===== src/rtl/rodada_colunas_seq.sv =====
// AES round tail: ShiftRows on accept, then one MixColumns+AddRoundKey column
// per cycle, with valid/ready handshakes on both sides.

module rodada_mix_linha #(
  parameter int ROW = 0
) (
  input  logic [3:0][7:0] col,
  input  logic            bypass,
  output logic [7:0]      b
);
  localparam int R1 = (ROW + 1) % 4;
  localparam int R2 = (ROW + 2) % 4;
  localparam int R3 = (ROW + 3) % 4;

  function automatic logic [7:0] xtime(input logic [7:0] x);
    return {x[6:0], 1'b0} ^ (x[7] ? 8'h1b : 8'h00);
  endfunction

  // Every MixColumns row is 2*a[r] ^ 3*a[r+1] ^ a[r+2] ^ a[r+3]
  logic [7:0] mix;
  always_comb begin
    mix = xtime(col[ROW]) ^ xtime(col[R1]) ^ col[R1] ^ col[R2] ^ col[R3];
    b   = bypass ? col[ROW] : mix;
  end
endmodule

module rodada_colunas_seq (
  input  logic         clock,
  input  logic         reset,
  input  logic [127:0] entrada,
  input  logic [127:0] chave,
  input  logic         ultima,
  input  logic         entrada_valida,
  output logic         pronto,
  output logic [127:0] saida,
  output logic         saida_valida,
  input  logic         saida_pronta
);
  typedef enum logic [1:0] {
    OCIOSO    = 2'd0,
    COLUNA    = 2'd1,
    CONCLUIDO = 2'd2
  } estado_t;

  estado_t        estado_q, estado_d;
  logic [1:0]     col_q, col_d;
  logic [127:0]   dados_q, dados_d;
  logic [127:0]   chave_q, chave_d;
  logic           ultima_q, ultima_d;
  logic [127:0]   saida_q, saida_d;
  logic           pronto_q, pronto_d;
  logic           valida_q, valida_d;

  logic [3:0][7:0] col_a;
  logic [3:0][7:0] col_b;
  logic [31:0]     col_k;

  function automatic logic [127:0] shift_rows(input logic [127:0] x);
    logic [127:0] y;
    y = '0;
    for (int c = 0; c < 4; c++)
      for (int r = 0; r < 4; r++)
        y[8*(4*c+r) +: 8] = x[8*(4*((c+r)%4)+r) +: 8];
    return y;
  endfunction

  assign col_a = dados_q[32*col_q +: 32];
  assign col_k = chave_q[32*col_q +: 32];

  for (genvar r = 0; r < 4; r++) begin : g_linha
    rodada_mix_linha #(.ROW(r)) u_linha (
      .col    (col_a),
      .bypass (ultima_q),
      .b      (col_b[r])
    );
  end

  always_comb begin
    estado_d = estado_q;
    col_d    = col_q;
    dados_d  = dados_q;
    chave_d  = chave_q;
    ultima_d = ultima_q;
    saida_d  = saida_q;
    case (estado_q)
      OCIOSO: begin
        if (entrada_valida) begin
          dados_d  = shift_rows(entrada);
          chave_d  = chave;
          ultima_d = ultima;
          col_d    = 2'd0;
          estado_d = COLUNA;
        end
      end
      COLUNA: begin
        saida_d[32*col_q +: 32] = col_b ^ col_k;
        if (col_q == 2'd3) estado_d = CONCLUIDO;
        else               col_d    = col_q + 2'd1;
      end
      CONCLUIDO: begin
        if (saida_pronta) estado_d = OCIOSO;
      end
      default: estado_d = OCIOSO;
    endcase
    // Handshake outputs are registered copies of the next-state decode
    pronto_d = (estado_d == OCIOSO);
    valida_d = (estado_d == CONCLUIDO);
  end

  always_ff @(posedge clock) begin
    if (reset) begin
      estado_q <= OCIOSO;
      col_q    <= 2'd0;
      dados_q  <= '0;
      chave_q  <= '0;
      ultima_q <= 1'b0;
      saida_q  <= '0;
      pronto_q <= 1'b1;
      valida_q <= 1'b0;
    end else begin
      estado_q <= estado_d;
      col_q    <= col_d;
      dados_q  <= dados_d;
      chave_q  <= chave_d;
      ultima_q <= ultima_d;
      saida_q  <= saida_d;
      pronto_q <= pronto_d;
      valida_q <= valida_d;
    end
  end

  assign pronto       = pronto_q;
  assign saida_valida = valida_q;
  assign saida        = saida_q;
endmodule


===== config.mk =====
export PLATFORM = ihp-sg13g2
export DESIGN_NAME = rodada_colunas_seq
export DESIGN_NICKNAME = d
export VERILOG_FILES = /design/src/rtl/rodada_colunas_seq.sv
export SDC_FILE = /design/constraint.sdc
export NUM_CORES = 1
export LEC_CHECK = 0
export ABC_CLOCK_PERIOD_IN_PS = 2000
export BUFFER_PORTS_ARGS = -buffer_cell sg13g2_buf_2
export CORE_ASPECT_RATIO = 0.9
export CORE_UTILIZATION = 57
export CTS_CLUSTER_DIAMETER = 40
export CTS_CLUSTER_SIZE = 4
export DETAILED_ROUTE_END_ITERATION = 12
export GPL_TIMING_DRIVEN = 0
export PLACE_DENSITY = 0.82
export RECOVER_POWER = 50
export SLEW_MARGIN = 30
export SYNTH_ARGS = -nofsm -noshare
export SYNTH_HDL_FRONTEND = slang
export SYNTH_SLANG_ARGS = --single-unit

===== constraint.sdc =====
create_clock -name clock -period 2 [get_ports clock]
set_input_delay 0.2 -clock clock [delete_from_list [all_inputs] [get_ports clock]]
set_output_delay 0.2 -clock clock [all_outputs]
set_load 0.01 [all_outputs]

After elaboration in Yosys (flattened, before gate mapping)
Index checks and enable logic that the tools add are counted.
{"block": "word_totals", "ff_bits": 391, "output_inout_bits": 130, "wordCells": 62, "in_bits": 261}
{"block": "classes", "n_bitwise": 21, "shifts": 4, "n_eq_ne": 6, "reduce_logical": 5, "mux": 16, "n_addsub": 2}
{"cell": "$shiftx 128x8->32", "n": 2}
{"cell": "$xor 8x8->8", "n": 19}
{"cell": "$bwmux 128", "n": 1}
{"cell": "$shift 32x34->128 const A", "n": 1}
{"cell": "$shiftx 32x34->128", "n": 1}
{"cell": "$neg 7->34", "n": 1}
{"cell": "$mux 8", "n": 4}
{"cell": "$xor 32x32->32", "n": 1}
{"cell": "$mux 5", "n": 4}
{"cell": "$mux 2", "n": 5}
{"cell": "$xor 8x5->8", "n": 1}
{"cell": "$eq 2x2->1 const B", "n": 3}
{"cell": "$pmux 2 s3", "n": 1}
{"cell": "$logic_not 2->1", "n": 2}
{"cell": "$ne 2x2->1 const B", "n": 2}
{"cell": "$pmux 2 s2", "n": 1}
{"cell": "$reduce_and 3->1", "n": 1}
{"cell": "$add 2x1->2 const B", "n": 1}
{"cell": "$eq 2x1->1 const B", "n": 1}
{"cell": "$reduce_and 2->1", "n": 1}
{"cell": "$reduce_bool 2->1", "n": 1}

Logic depth before layout (Yosys ltp)
Gate-level depths: netlist of run 1.
{"block": "depth", "depth_word": 11, "ltp_mapped": 12}

Modules after synthesis
From an unflattened synthesis of run 1, not the netlist that was laid out.
{"block": "hier_totals", "cells_unflattened": 2231, "hier_area_um2": 39837.0}
{"mod": "rodada_colunas_seq", "instances": 1, "cells_per_inst": 2031, "area_each_um2": 37369.4}
{"mod": "rodada_mix_linha", "instances": 4, "cells_per_inst": 50, "area_each_um2": 616.9}

Least setup slack after synthesis of run 1
No wires, ideal clock.
{"block": "synth_timing", "kind": "reg-to-reg", "startpoint": "register col_q[0]", "endpoint": "register saida_q[51], in the netlist saida[51]", "setup_ns": 0.125, "synth_period_minus_slack_ns": 1.566, "stages_incl_launch_ff": 10, "required_time_ns": 1.875, "t_arrival_ns": 1.441, "path_slack_ns": 0.434, "cell_sequence": "dfrbpq_1 -> buf_16 -> buf_8 -> mux4_1 -> buf_4 -> xnor2_1 -> xnor2_1 -> xnor2_1 -> mux2_2 -> a21oi_2"}
{"block": "synth_via", "elab_chain_cells": 11, "elab_cells_between_ends": 35, "classes_between": "add/sub (1); shift (4); mux (9); bitwise (21)"}
{"item": "from (decl)", "line_no": "46", "source": "logic [1:0] col_q, col_d;"}
{"item": "from (signal assigned)", "line_no": "122", "source": "col_q <= col_d;"}
{"item": "$shiftx 128x8->32", "line_no": "67", "source": "assign col_a = dados_q[32*col_q +: 32];"}
{"item": "$mux 5", "line_no": "16", "source": "return {x[6:0], 1'b0} ^ (x[7] ? 8'h1b : 8'h00);"}
{"item": "$xor 8x8->8 or $xor 8x5->8 (tied branches)", "line_no": "16"}
{"item": "$xor 8x8->8 (4 in series)", "line_no": "22", "source": "mix = xtime(col[ROW]) ^ xtime(col[R1]) ^ col[R1] ^ col[R2] ^ col[R3];"}
{"item": "$mux 8", "line_no": "23", "source": "b = bypass ? col[ROW] : mix;"}
{"item": "$xor 32x32->32", "line_no": "96", "source": "saida_d[32*col_q +: 32] = col_b ^ col_k;"}
{"item": "$shiftx 32x34->128", "line_no": "96"}
{"item": "$bwmux 128 *", "line_no": "96"}
{"item": "to (signal assigned)", "line_no": "126", "source": "saida_q <= saida_d;"}
{"item": "to (decl)", "line_no": "50", "source": "logic [127:0] saida_q, saida_d;"}
Mark *: on every way between the ends. The rest lies on a longest branch, timed or not.
A chain may end at the register's enable or synchronous reset.

Final worst setup path of run 1
{"block": "layout_timing", "startpoint": "register col_q[0]", "endpoint": "register saida_q[127], in the netlist saida[127]"}
The elaborated chain is that of the path after synthesis.

==> results of run 1 <==
[state kept, by name, summed over array words and instances (netlist names)]
signal,count
ultima_q,1
chave_q,128
estado_q,2
pronto,1
dados_q,128
col_q,2
saida,128
[cell type report]
cell class / instances / area [sq um]
buffer: 220 / 2320
clock buffer: 129 / 5830
clock inverter: 17 / 102
fill: 1808 / 7950
inverter: 3 / 16.3
multi-input combinational: 1552 / 16200
sequential: 390 / 19100
tie: 390 / 2830
timing repair buffer: 887 / 9880
[tightest hold or removal path: stages]
cell	delay [ns]
buf_2	0.06
nand2_1	0.06
a21oi_1	0.09
[synthesized netlist by cell type, types with 12 or more instances]
| cell | count | share of area, % |
|---|---|---|
| a21oi_1 | 275 | 6.7 |
| a221oi_1 | 36 | 1.4 |
| and2_1 | 35 | 0.85 |
| buf_1 | 155 | 3.0 |
| buf_2 | 38 | 0.92 |
| buf_4 | 17 | 0.66 |
| dfrbpq_1 | 390 | 51 |
| mux4_1 | 64 | 6.5 |
| nand2_1 | 569 | 11 |
| nand2b_1 | 12 | 0.29 |
| nand3b_1 | 99 | 3.4 |
| nand4_1 | 12 | 0.35 |
| nor2_1 | 128 | 2.5 |
| o21ai_1 | 117 | 2.8 |
| or2_1 | 22 | 0.53 |
| xnor2_1 | 91 | 3.5 |
| xor2_1 | 34 | 1.3 |
[metal layers]
metal / share of wire, % / up-vias / track usage [%]
Metal1: - / 10154 / -
Metal2: 42 / 11768 / 52.1
Metal3: 38 / 2974 / 29.8
Metal4: 19 / 219 / 7.86
Metal5: 0.85 / - / 0.222
[what timing repair did]
action                     in CTS  in global routing
gates resized for setup        71                 83
setup buffers                  12                 75
gates cloned                    0                  0
setup endpoints to repair     132                260
hold buffers                  254                  0
pin swaps                      20                 47
hold endpoints to repair      254                  0
[kinds of logic (layout without fill, tap and decap cells)]
kind of cell,Yosys count,count (layout),synth area share (%)
AO/OA/AOI/OAI,441,441,11.3
XOR/XNOR,125,125,4.85
buffers and inverters,227,1256,5.69
flip-flops,390,390,51.1
multiplexers,78,78,7.22
other,1,390,0.0194
AND/OR/NAND/NOR,908,908,19.8
[metrics by stage]
step	util [%]	instances	hold slack [ns]
global placement	68.1	2948	0.285
detailed placement	69.9	3102	0.289
global route	87.6	3588	0.0113
floorplan	-	2559	0.277
CTS	86.3	3514	0.000538
finish	87.6	3588	0.0305
[where the power goes]
part | internal [uW] | switching (uW) | total (uW)
Combinational | 1560 | 2020 | 3590
Clock | 9310 | 3720 | 13000
Sequential | 11100 | 208 | 11300
Total | 22000 | 5950 | 27900
[placed cells by master, fill, tap and decap left out, types with 4 or more instances in the layout]
| cell type | instances |
|---|---|
| nand3_1 | 9 |
| a21oi_1 | 275 |
| dfrbpq_1 | 389 |
| and2_1 | 35 |
| buf_1 | 444 |
| buf_2 | 328 |
| nand3b_1 | 99 |
| mux4_1 | 64 |
| nor2_1 | 126 |
| mux2_2 | 4 |
| buf_16 | 140 |
| xor2_1 | 34 |
| buf_4 | 35 |
| a22oi_1 | 6 |
| nor2_2 | 5 |
| mux2_1 | 10 |
| o21ai_1 | 117 |
| nand4_1 | 12 |
| dlygate4sd3_1 | 254 |
| a21oi_2 | 4 |
| nand2_1 | 559 |
| or2_1 | 22 |
| or3_1 | 11 |
| nand2b_1 | 12 |
| xnor2_1 | 91 |
| buf_8 | 35 |
| tiehi | 390 |
| a221oi_1 | 36 |
| inv_1 | 15 |
| inv_2 | 5 |
| nand2_2 | 10 |
[path summary, 6_finish.rpt]
kind                  endpoint  slack [ns]  cells after the start
setup / recovery    saida[127]       -0.14                     11
hold / removal    chave_q[115]        0.03                      3
setup reg to reg    saida[127]       -0.14                     11
hold reg to reg      saida[95]        0.29                      2
==> impl_metrics.yaml, run 1 <==
status:
  status: "complete, but fails checks"
  violations_in_the_final_reports: "fanout limit, setup timing"
die:
  die_area_sq_um: 84800
  placeableCoreArea_sq_um: 64200
  starting_density_pct: 58.2
  floorplan.tapcells: 0
  io-pin-count: 391
  die_width_um: 305
  die_height_um: 278
  rows: 63
final_layout:
  count_of_inserted_antenna_diode_cells: 0
  layout-drive-gt1-share_pct: 15.8
  finalNetCount: 3825
  final_cell_area_sq_um: 56300
  flow.area_growth_from_synthesis_pct: 50.5
placed_design:
  dpl_worst_slack_ns: -1.38
  place_congestion: 0.578
  placement.cell_area_sq_um: 44900
  port_buffers: 389
  place_hpwl_mm: 87.1
setup_path:
  timing.critical_path.required_ns: 2.29
  worst-endpoint-arrival_ns: 2.43
  critPathCaptureType: "flip-flop"
  worst_path_dominant_cell_family: "buffers and inverters"
  crit_path_start_kind: "flip-flop"
  criticalPathCategory: "reg -> reg"
  crit_path_frequent_cell: "buf_16"
  crit_path_max_fanout: 8
  critical_path.slowest_cell: "mux4_1"
  worst_path_largest_cell_delay_ns: 0.30
  cp_num_buf_inv: 5
  crit_start: "col_q[0]"
  crit_path_cell_trace: "buf_16 -> buf_16 -> buf_16 -> mux4_1 -> buf_8 -> xor2_1 -> nor2_1 -> o21ai_1 -> nand4_1 -> buf_2 -> o21ai_1"
  critical_register_to_register_path_startpoint: "col_q[0]"
global_routing:
  grt_antenna_before_repair: 0
  grt_max_degree: 17
  grt.overflow.total: 0
  grt_pass1_vias: 22783
  global_route.usage.total_pct: 21.7
  grt_first_pass_wirelength_mm: 202
timing:
  final.setup.worst_slack_ns: -0.145
  fin_tns_setup_ns: -1.82
  slew_headroom_pct: 87.1
  fanout_violations: 1
  tightest_slew_ns: 0.324
  hold_viol_final: 0
  final.setup_skew_ns: 0.0134
  fmaxAchievable_mhz: 466
  min_period_over_period_pct: 107
  number_of_failing_setup_endpoints_in_the_final_timing_report: 41
  unrepaired_setup_endpoints_after_global_routing: "yes"
  timing_max_transition_violations_final: 0
  period_minus_slack_ns: 2.14
routing:
  route.detailed.wl_per_inst_um: 42.7
  routed_wire_length_on_metal4_mm: 29.6
  drt.antenna.violating_nets: 0
  number_of_vias_per_cell: 7.00
  metal3_wirelength_mm: 57.8
  drt_first_pass_iters: 5
  final_wirelength_mm: 153
  routedLengthmetal2_mm: 64.6
  vias: 25115
  drc: 0
  drt-initial-drc-count: 3242
synthesis:
  synthesis.area_sq_um: 37400
  netlist-cell-type-count: 33
  postSynthAreaPerCell_sq_um: 17.2
  post_synth_inst_count: 2170
  postSynthRegisterBits: 390
  ys.warnings.count: 1
  ys_seq_area_share_pct: 51.1
  synthFlopType: "dfrbpq_1"
min_path:
  hp-start: "chave[115]"
  min-delay-path-class: "in -> reg"
cts:
  root_buffer: "buf_8"
  cts_tree: "built"
  clk-insertion-delay-late_ns: 0.43
  clkTransAtPathRegs_ns: 0.02
  cts_inserted_buffers: 120
  clock_sinks: 390
  cts.path.max_buffers: 3
  ctsHtreeMaxLevel: 4
power_and_ir_drop:
  total_power_draw_uw: 27900
  worst_ir_drop_vdd_v: 0.0172
  static-leakage-power_uw: 1.09
  pwr_density_cell_nw_per_um2: 496
flow_run:
  max-cap-violations: 0
(Power assumes the default switching activity.)
==> run 2, diff against run 1 <==
--- a/config.mk
+++ b/config.mk
@@ -15,6 +15,7 @@
 export GPL_TIMING_DRIVEN = 0
 export PLACE_DENSITY = 0.82
 export RECOVER_POWER = 50
+export SETUP_SLACK_MARGIN = 0.2
 export SLEW_MARGIN = 30
 export SYNTH_ARGS = -nofsm -noshare
 export SYNTH_HDL_FRONTEND = slang
==> run 2 against run 1 <==
The flow still finishes with violations (fanout limit, setup timing). Clock power hardly changed. Register-to-register slack worse by 0.05 ns. Global-route usage is 1.5 points higher. Critical path type unchanged.
==> impl_metrics.yaml, run 2 (synthesized netlist as in run 1, its figures left out) <==
setup_path:
  worst-endpoint-arrival_ns: 2.48
  criticalPathCategory: "reg -> reg"
  critPathCaptureType: "flip-flop"
  worst_path_largest_cell_delay_ns: 0.26
  timing.critical_path.required_ns: 2.29
  critical_path.slowest_cell: "mux4_1"
  crit_path_frequent_cell: "buf_2"
  crit_path_start_kind: "flip-flop"
  crit_path_max_fanout: 6
  crit_path_cell_trace: "buf_8 -> buf_1 -> mux4_1 -> buf_8 -> xnor2_1 -> buf_2 -> xnor2_1 -> buf_2 -> buf_1 -> mux2_1 -> nand4_1 -> buf_2 -> o21ai_1"
flow_run:
  max-cap-violations: 0
global_routing:
  global_route.usage.total_pct: 23.2
  grt.overflow.total: 0
  grt_antenna_before_repair: 0
  grt_first_pass_wirelength_mm: 215
  grt_pass1_vias: 23931
  grt_max_degree: 17
cts:
  root_buffer: "buf_8"
  clock_sinks: 390
  ctsHtreeMaxLevel: 4
  clkTransAtPathRegs_ns: 0.02
  cts_tree: "built"
  cts_inserted_buffers: 120
  clk-insertion-delay-late_ns: 0.44
  cts.path.max_buffers: 3
final_layout:
  final_cell_area_sq_um: 57800
  layout-drive-gt1-share_pct: 18.0
  seq_area_sq_um: 19100
  final_cell_count_no_fill: 3656
  finalNetCount: 3893
  fillerInstances: 1575
  final_common_cell: "nand2_1"
  layout_common_cells: "563 x nand2_1, 431 x buf_1, 390 x tiehi"
  postLayoutCoreUtil_pct: 90.0
  flow.area_growth_from_synthesis_pct: 54.5
  multi_input_comb_area_sq_um: 16300
  count_of_inserted_antenna_diode_cells: 0
power_and_ir_drop:
  power_switching_uw: 6460
  static-leakage-power_uw: 1.07
  pwr_density_cell_nw_per_um2: 496
  share_clk_of_total_power_pct: 46.2
  pwr-share-comb_pct: 14.3
  internal_power_uw: 22200
  worst_ir_drop_vdd_v: 0.0191
  switching_share_pct: 22.6
  power.sequential.fraction_pct: 39.5
routing:
  drt_first_pass_iters: 6
  route.detailed.wl_per_inst_um: 47.9
  drt-initial-drc-count: 3995
  final_wirelength_mm: 175
  number_of_vias_per_cell: 7.51
  drt.antenna.violating_nets: 0
  drc: 0
  vias: 27469
timing:
  number_of_failing_setup_endpoints_in_the_final_timing_report: 172
  period_minus_slack_ns: 2.20
  min_period_over_period_pct: 110
  final.setup.worst_slack_ns: -0.198
  final.setup_skew_ns: 0.0170
  fmaxAchievable_mhz: 455
  timing_max_transition_violations_final: 0
  fanout_violations: 1
  tightest_slew_ns: 0.345
  fin_tns_setup_ns: -10.48
  unrepaired_setup_endpoints_after_global_routing: "yes"
  slew_headroom_pct: 86.3
  hold_viol_final: 0
placed_design:
  place_inst: 3102
  place_hpwl_mm: 87.1
  place_congestion: 0.578
  port_buffers: 389
  placement.cell_area_sq_um: 44900
min_path:
  min-delay-path-class: "in -> reg"
status:
  status: "complete, but fails checks"
  violations_in_the_final_reports: "fanout limit, setup timing"
die:
  rows: 63
  die_width_um: 305
  die_height_um: 278
  placeableCoreArea_sq_um: 64200
  floorplan.tapcells: 0
  starting_density_pct: 58.2
  die_area_sq_um: 84800
  io-pin-count: 391
[run 2: cell types whose count changed in the layout (fill, tap and decap cells not counted)]
cell,change
dlygate4sd3_1,+1
buf_4,+12
nor2_2,+8
nor2_1,-8
buf_16,+14
a21oi_2,+7
a21oi_1,-7
buf_2,+39
buf_8,+15
buf_1,-13
nand2_1,+4
nand2_2,-4
[run 2: through the flow]
stage	worst slack [ns]	hold WS, ns	total power [uW]
finish	-0.198	0.0356	28700
global route	-0.227	-0.00689	28900
CTS	0.115	0.000538	27300
detailed placement	-1.38	0.289	14000
global placement	-0.0216	0.285	13800
floorplan	0.434	0.277	12900
[run 2: routing by layer]
layer   GRT usage [%]  vias to the layer above  routed length (um)
Metal3           31.0                     3913               62200
Metal1              -                    10267                   -
Metal5          0.182                        -                3140
Metal2           55.0                    12910               68600
Metal4           10.2                      379               41300
[run 2: cell type report]
type,count,area share (%)
Inverter,3,0.0283
Tie cell,390,4.90
Sequential cell,390,33.1
Buffer,224,4.59
Timing Repair Buffer,951,19.0
Clock inverter,17,0.176
Clock buffer,129,10.1
Multi-Input combinational cell,1552,28.1
[run 2: power groups by stage]
| stage | Clock (uW) | Combinational (uW) | Sequential [uW] |
|---|---|---|---|
| 6_report | 13200 | 4100 | 11300 |
| 5_1_grt | 13400 | 4170 | 11300 |
| 4_1_cts | 12700 | 3320 | 11200 |
| 3_5_place_dp | 0 | 2660 | 11300 |
| 3_3_place_gp | 0 | 2480 | 11300 |
| 2_1_floorplan | 0 | 1650 | 11300 |
[run 2: path summary, 6_finish.rpt]
check	start	end	slack (ns)	depth (start not counted)
setup / recovery	col_q[1]	saida[125]	-0.20	13
setup reg to reg	col_q[1]	saida[125]	-0.20	13
hold / removal	chave[115]	chave_q[115]	0.04	3
hold reg to reg	saida[41]	saida[41]	0.30	2
[run 2: repair_timing]
action | CTS | global route
hold endpoints to repair | 254 | 1
resized for setup | 171 | 108
hold buffers | 254 | 1
pin swaps | 119 | 111
endpoints found under the setup margin | 204 | 292
setup buffers | 95 | 55
[run 2: worst max-delay path, delay by kind of cell, from the launching register on]
| kind | cells | cell delay (ns) |
|---|---|---|
| flip-flops | 1 | 0.19 |
| XOR/XNOR | 2 | 0.22 |
| multiplexers | 2 | 0.40 |
| AND/OR/NAND/NOR | 1 | 0.20 |
| buffers and inverters | 7 | 0.92 |
| AO/OA/AOI/OAI | 1 | 0.12 |
==> run 3, diff against run 2 <==
--- a/config.mk
+++ b/config.mk
@@ -5,7 +5,7 @@
 export SDC_FILE = /design/constraint.sdc
 export NUM_CORES = 1
 export LEC_CHECK = 0
-export ABC_CLOCK_PERIOD_IN_PS = 2000
+export ABC_CLOCK_PERIOD_IN_PS = 2500
 export BUFFER_PORTS_ARGS = -buffer_cell sg13g2_buf_2
 export CORE_ASPECT_RATIO = 0.9
 export CORE_UTILIZATION = 57
==> constraint.sdc (replaced) <==
create_clock -name clock -period 2.5 [get_ports clock]
set_input_delay 0.25 -clock clock [delete_from_list [all_inputs] [get_ports clock]]
set_output_delay 0.25 -clock clock [all_outputs]
set_load 0.01 [all_outputs]
==> run 3 against run 2 <==
The flow finishes with violations (fanout limit). Register-to-register slack improved by 0.36 ns. Clock power decreased by 21%. Flip-flop and latch count unchanged. Die area unchanged. Clock skew decreased by 0.0047 ns. Clock-buffer cell count unchanged. Sequential share of layout area increased by 2.2 points. Cell count decreased by 5.2%. Sequential power decreased by 20%. Routed wire length decreased by 20%. Critical path depth increased by 4. Via count decreased by 15%. Critical path type unchanged.
==> impl_metrics.yaml, run 3 (synthesized netlist as in run 1, its figures left out) <==
routing:
  drt-initial-drc-count: 2686
  routed_wire_length_on_metal4_mm: 23.6
  number_of_vias_per_cell: 6.76
  drt.antenna.violating_nets: 0
  route.detailed.wl_per_inst_um: 40.3
  final_wirelength_mm: 140
  routedLengthmetal2_mm: 59.9
  drt_first_pass_iters: 5
  metal3_wirelength_mm: 55.4
  drc: 0
  vias: 23422
placed_design:
  place_congestion: 0.578
  place_hpwl_mm: 87.1
  port_buffers: 389
  dpl_worst_slack_ns: -0.884
cts:
  root_buffer: "buf_8"
  clock_sinks: 390
  cts_inserted_buffers: 120
  cts.path.max_buffers: 3
  clkTransAtPathRegs_ns: 0.02
  cts_tree: "built"
  clk-insertion-delay-late_ns: 0.43
  ctsHtreeMaxLevel: 4
timing:
  slew_headroom_pct: 86.4
  final.setup.worst_slack_ns: 0.166
  number_of_failing_setup_endpoints_in_the_final_timing_report: 0
  fanout_violations: 1
  period_minus_slack_ns: 2.33
  fmaxAchievable_mhz: 428
  unrepaired_setup_endpoints_after_global_routing: "yes"
  tightest_slew_ns: 0.340
  timing_max_transition_violations_final: 0
  min_period_over_period_pct: 93.4
  final.setup_skew_ns: 0.0123
  hold_viol_final: 0
die:
  io-pin-count: 391
  starting_density_pct: 58.2
  floorplan.tapcells: 0
  die_area_sq_um: 84800
  rows: 63
  die_width_um: 305
  die_height_um: 278
  placeableCoreArea_sq_um: 64200
flow_run:
  max-cap-violations: 0
final_layout:
  finalNetCount: 3703
  flow.area_growth_from_synthesis_pct: 44.9
  layout_common_cells: "569 x nand2_1, 426 x buf_1, 390 x dfrbpq_1, 390 x tiehi, 311 x buf_2"
  count_of_inserted_antenna_diode_cells: 0
  final_common_cell: "nand2_1"
  layout-drive-gt1-share_pct: 14.6
setup_path:
  cp_num_buf_inv: 11
  worst_path_largest_cell_delay_ns: 0.21
  critical_path.slowest_cell: "dfrbpq_1"
  crit_path_max_fanout: 8
  worst_path_dominant_cell_family: "buffers and inverters"
  crit_path_start_kind: "flip-flop"
  timing.critical_path.required_ns: 2.79
  crit_path_cell_trace: "buf_16 -> buf_16 -> buf_8 -> buf_8 -> buf_8 -> buf_8 -> buf_4 -> nand2_1 -> nand2b_1 -> buf_1 -> buf_4 -> nor2_2 -> buf_2 -> buf_4 -> nand2_1 -> mux2_1 -> a21oi_1"
  criticalPathCategory: "reg -> reg"
  worst-endpoint-arrival_ns: 2.63
  critPathCaptureType: "flip-flop"
  crit_path_frequent_cell: "buf_8"
power_and_ir_drop:
  worst_ir_drop_vdd_v: 0.00834
  static-leakage-power_uw: 1.15
  pwr_density_cell_nw_per_um2: 406
  total_power_draw_uw: 22000
global_routing:
  grt_max_degree: 17
  global_route.usage.total_pct: 20.5
  grt.overflow.total: 0
  grt_first_pass_wirelength_mm: 192
  grt_pass1_vias: 22104
  grt_antenna_before_repair: 0
status:
  violations_in_the_final_reports: "fanout limit"
  status: "complete, but fails checks"
min_path:
  min-delay-path-class: "in -> reg"
-- run 3: power by group --
part / switching, uW / total (uW) / internal [uW]
logic: 1480 / 2560 / 1080
clock network: 2970 / 10400 / 7450
registers: 160 / 9030 / 8870
-- run 3: layout make-up --
class | instances | area (sq um)
Buffer | 224 | 2130
Clock buffer | 129 | 5830
Clock inverter | 17 | 102
Fill cell | 2072 | 10000
Inverter | 3 | 16.3
Multi-Input combinational cell | 1552 | 16200
Sequential cell | 390 | 19100
Tie cell | 390 | 2830
Timing Repair Buffer | 761 | 8020
-- run 3: stage by stage --
step | TNS, ns | hold WS [ns] | instances | util (%) | instance area, sq um
floorplan | 0 | 0.277 | 2559 | - | 40200
global placement | 0 | 0.285 | 2948 | 68.1 | 43800
detailed placement | -81.75 | 0.289 | 3102 | 69.9 | 44900
CTS | 0 | 0.0000460 | 3439 | 84.1 | 54000
global route | 0 | -0.00165 | 3466 | 84.4 | 54200
finish | 0 | 0.0232 | 3466 | 84.4 | 54200
-- run 3: worst register-to-register path: stages, from the launching register on --
cell	delay, ns
dfrbpq_1	0.21
buf_16	0.11
buf_16	0.09
buf_8	0.12
buf_8	0.11
buf_8	0.12
buf_8	0.10
buf_4	0.16
nand2_1	0.11
nand2b_1	0.12
buf_1	0.12
buf_4	0.13
nor2_2	0.10
buf_2	0.13
buf_4	0.13
nand2_1	0.09
mux2_1	0.16
a21oi_1	0.09
-- run 3: path summary, 6_finish.rpt --
| check | slack (ns) | from | cells after the start | end |
|---|---|---|---|---|
| max reg2reg | 0.17 | col_q[0] | 17 | saida[123] |
| max | 0.17 | col_q[0] | 17 | saida[123] |
| min reg2reg | 0.29 | saida[95] | 2 | saida[95] |
| min | 0.02 | entrada[18] | 3 | dados_q[82] |
-- run 3: what timing repair did --
item | CTS | global route
hold buffers | 187 | 13
setup buffers | 4 | 11
gates resized for setup | 32 | 22
endpoints found under the hold margin | 187 | 13
setup endpoints to repair | 131 | 116
pin swaps | 0 | 10
-- run 3: per-layer routing --
layer	vias up	GRT usage (%)	share of wire (%)
Metal5	-	0.173	0.56
Metal3	2383	29.3	40
Metal1	9911	-	-
Metal4	116	7.08	17
Metal2	11012	48.4	43
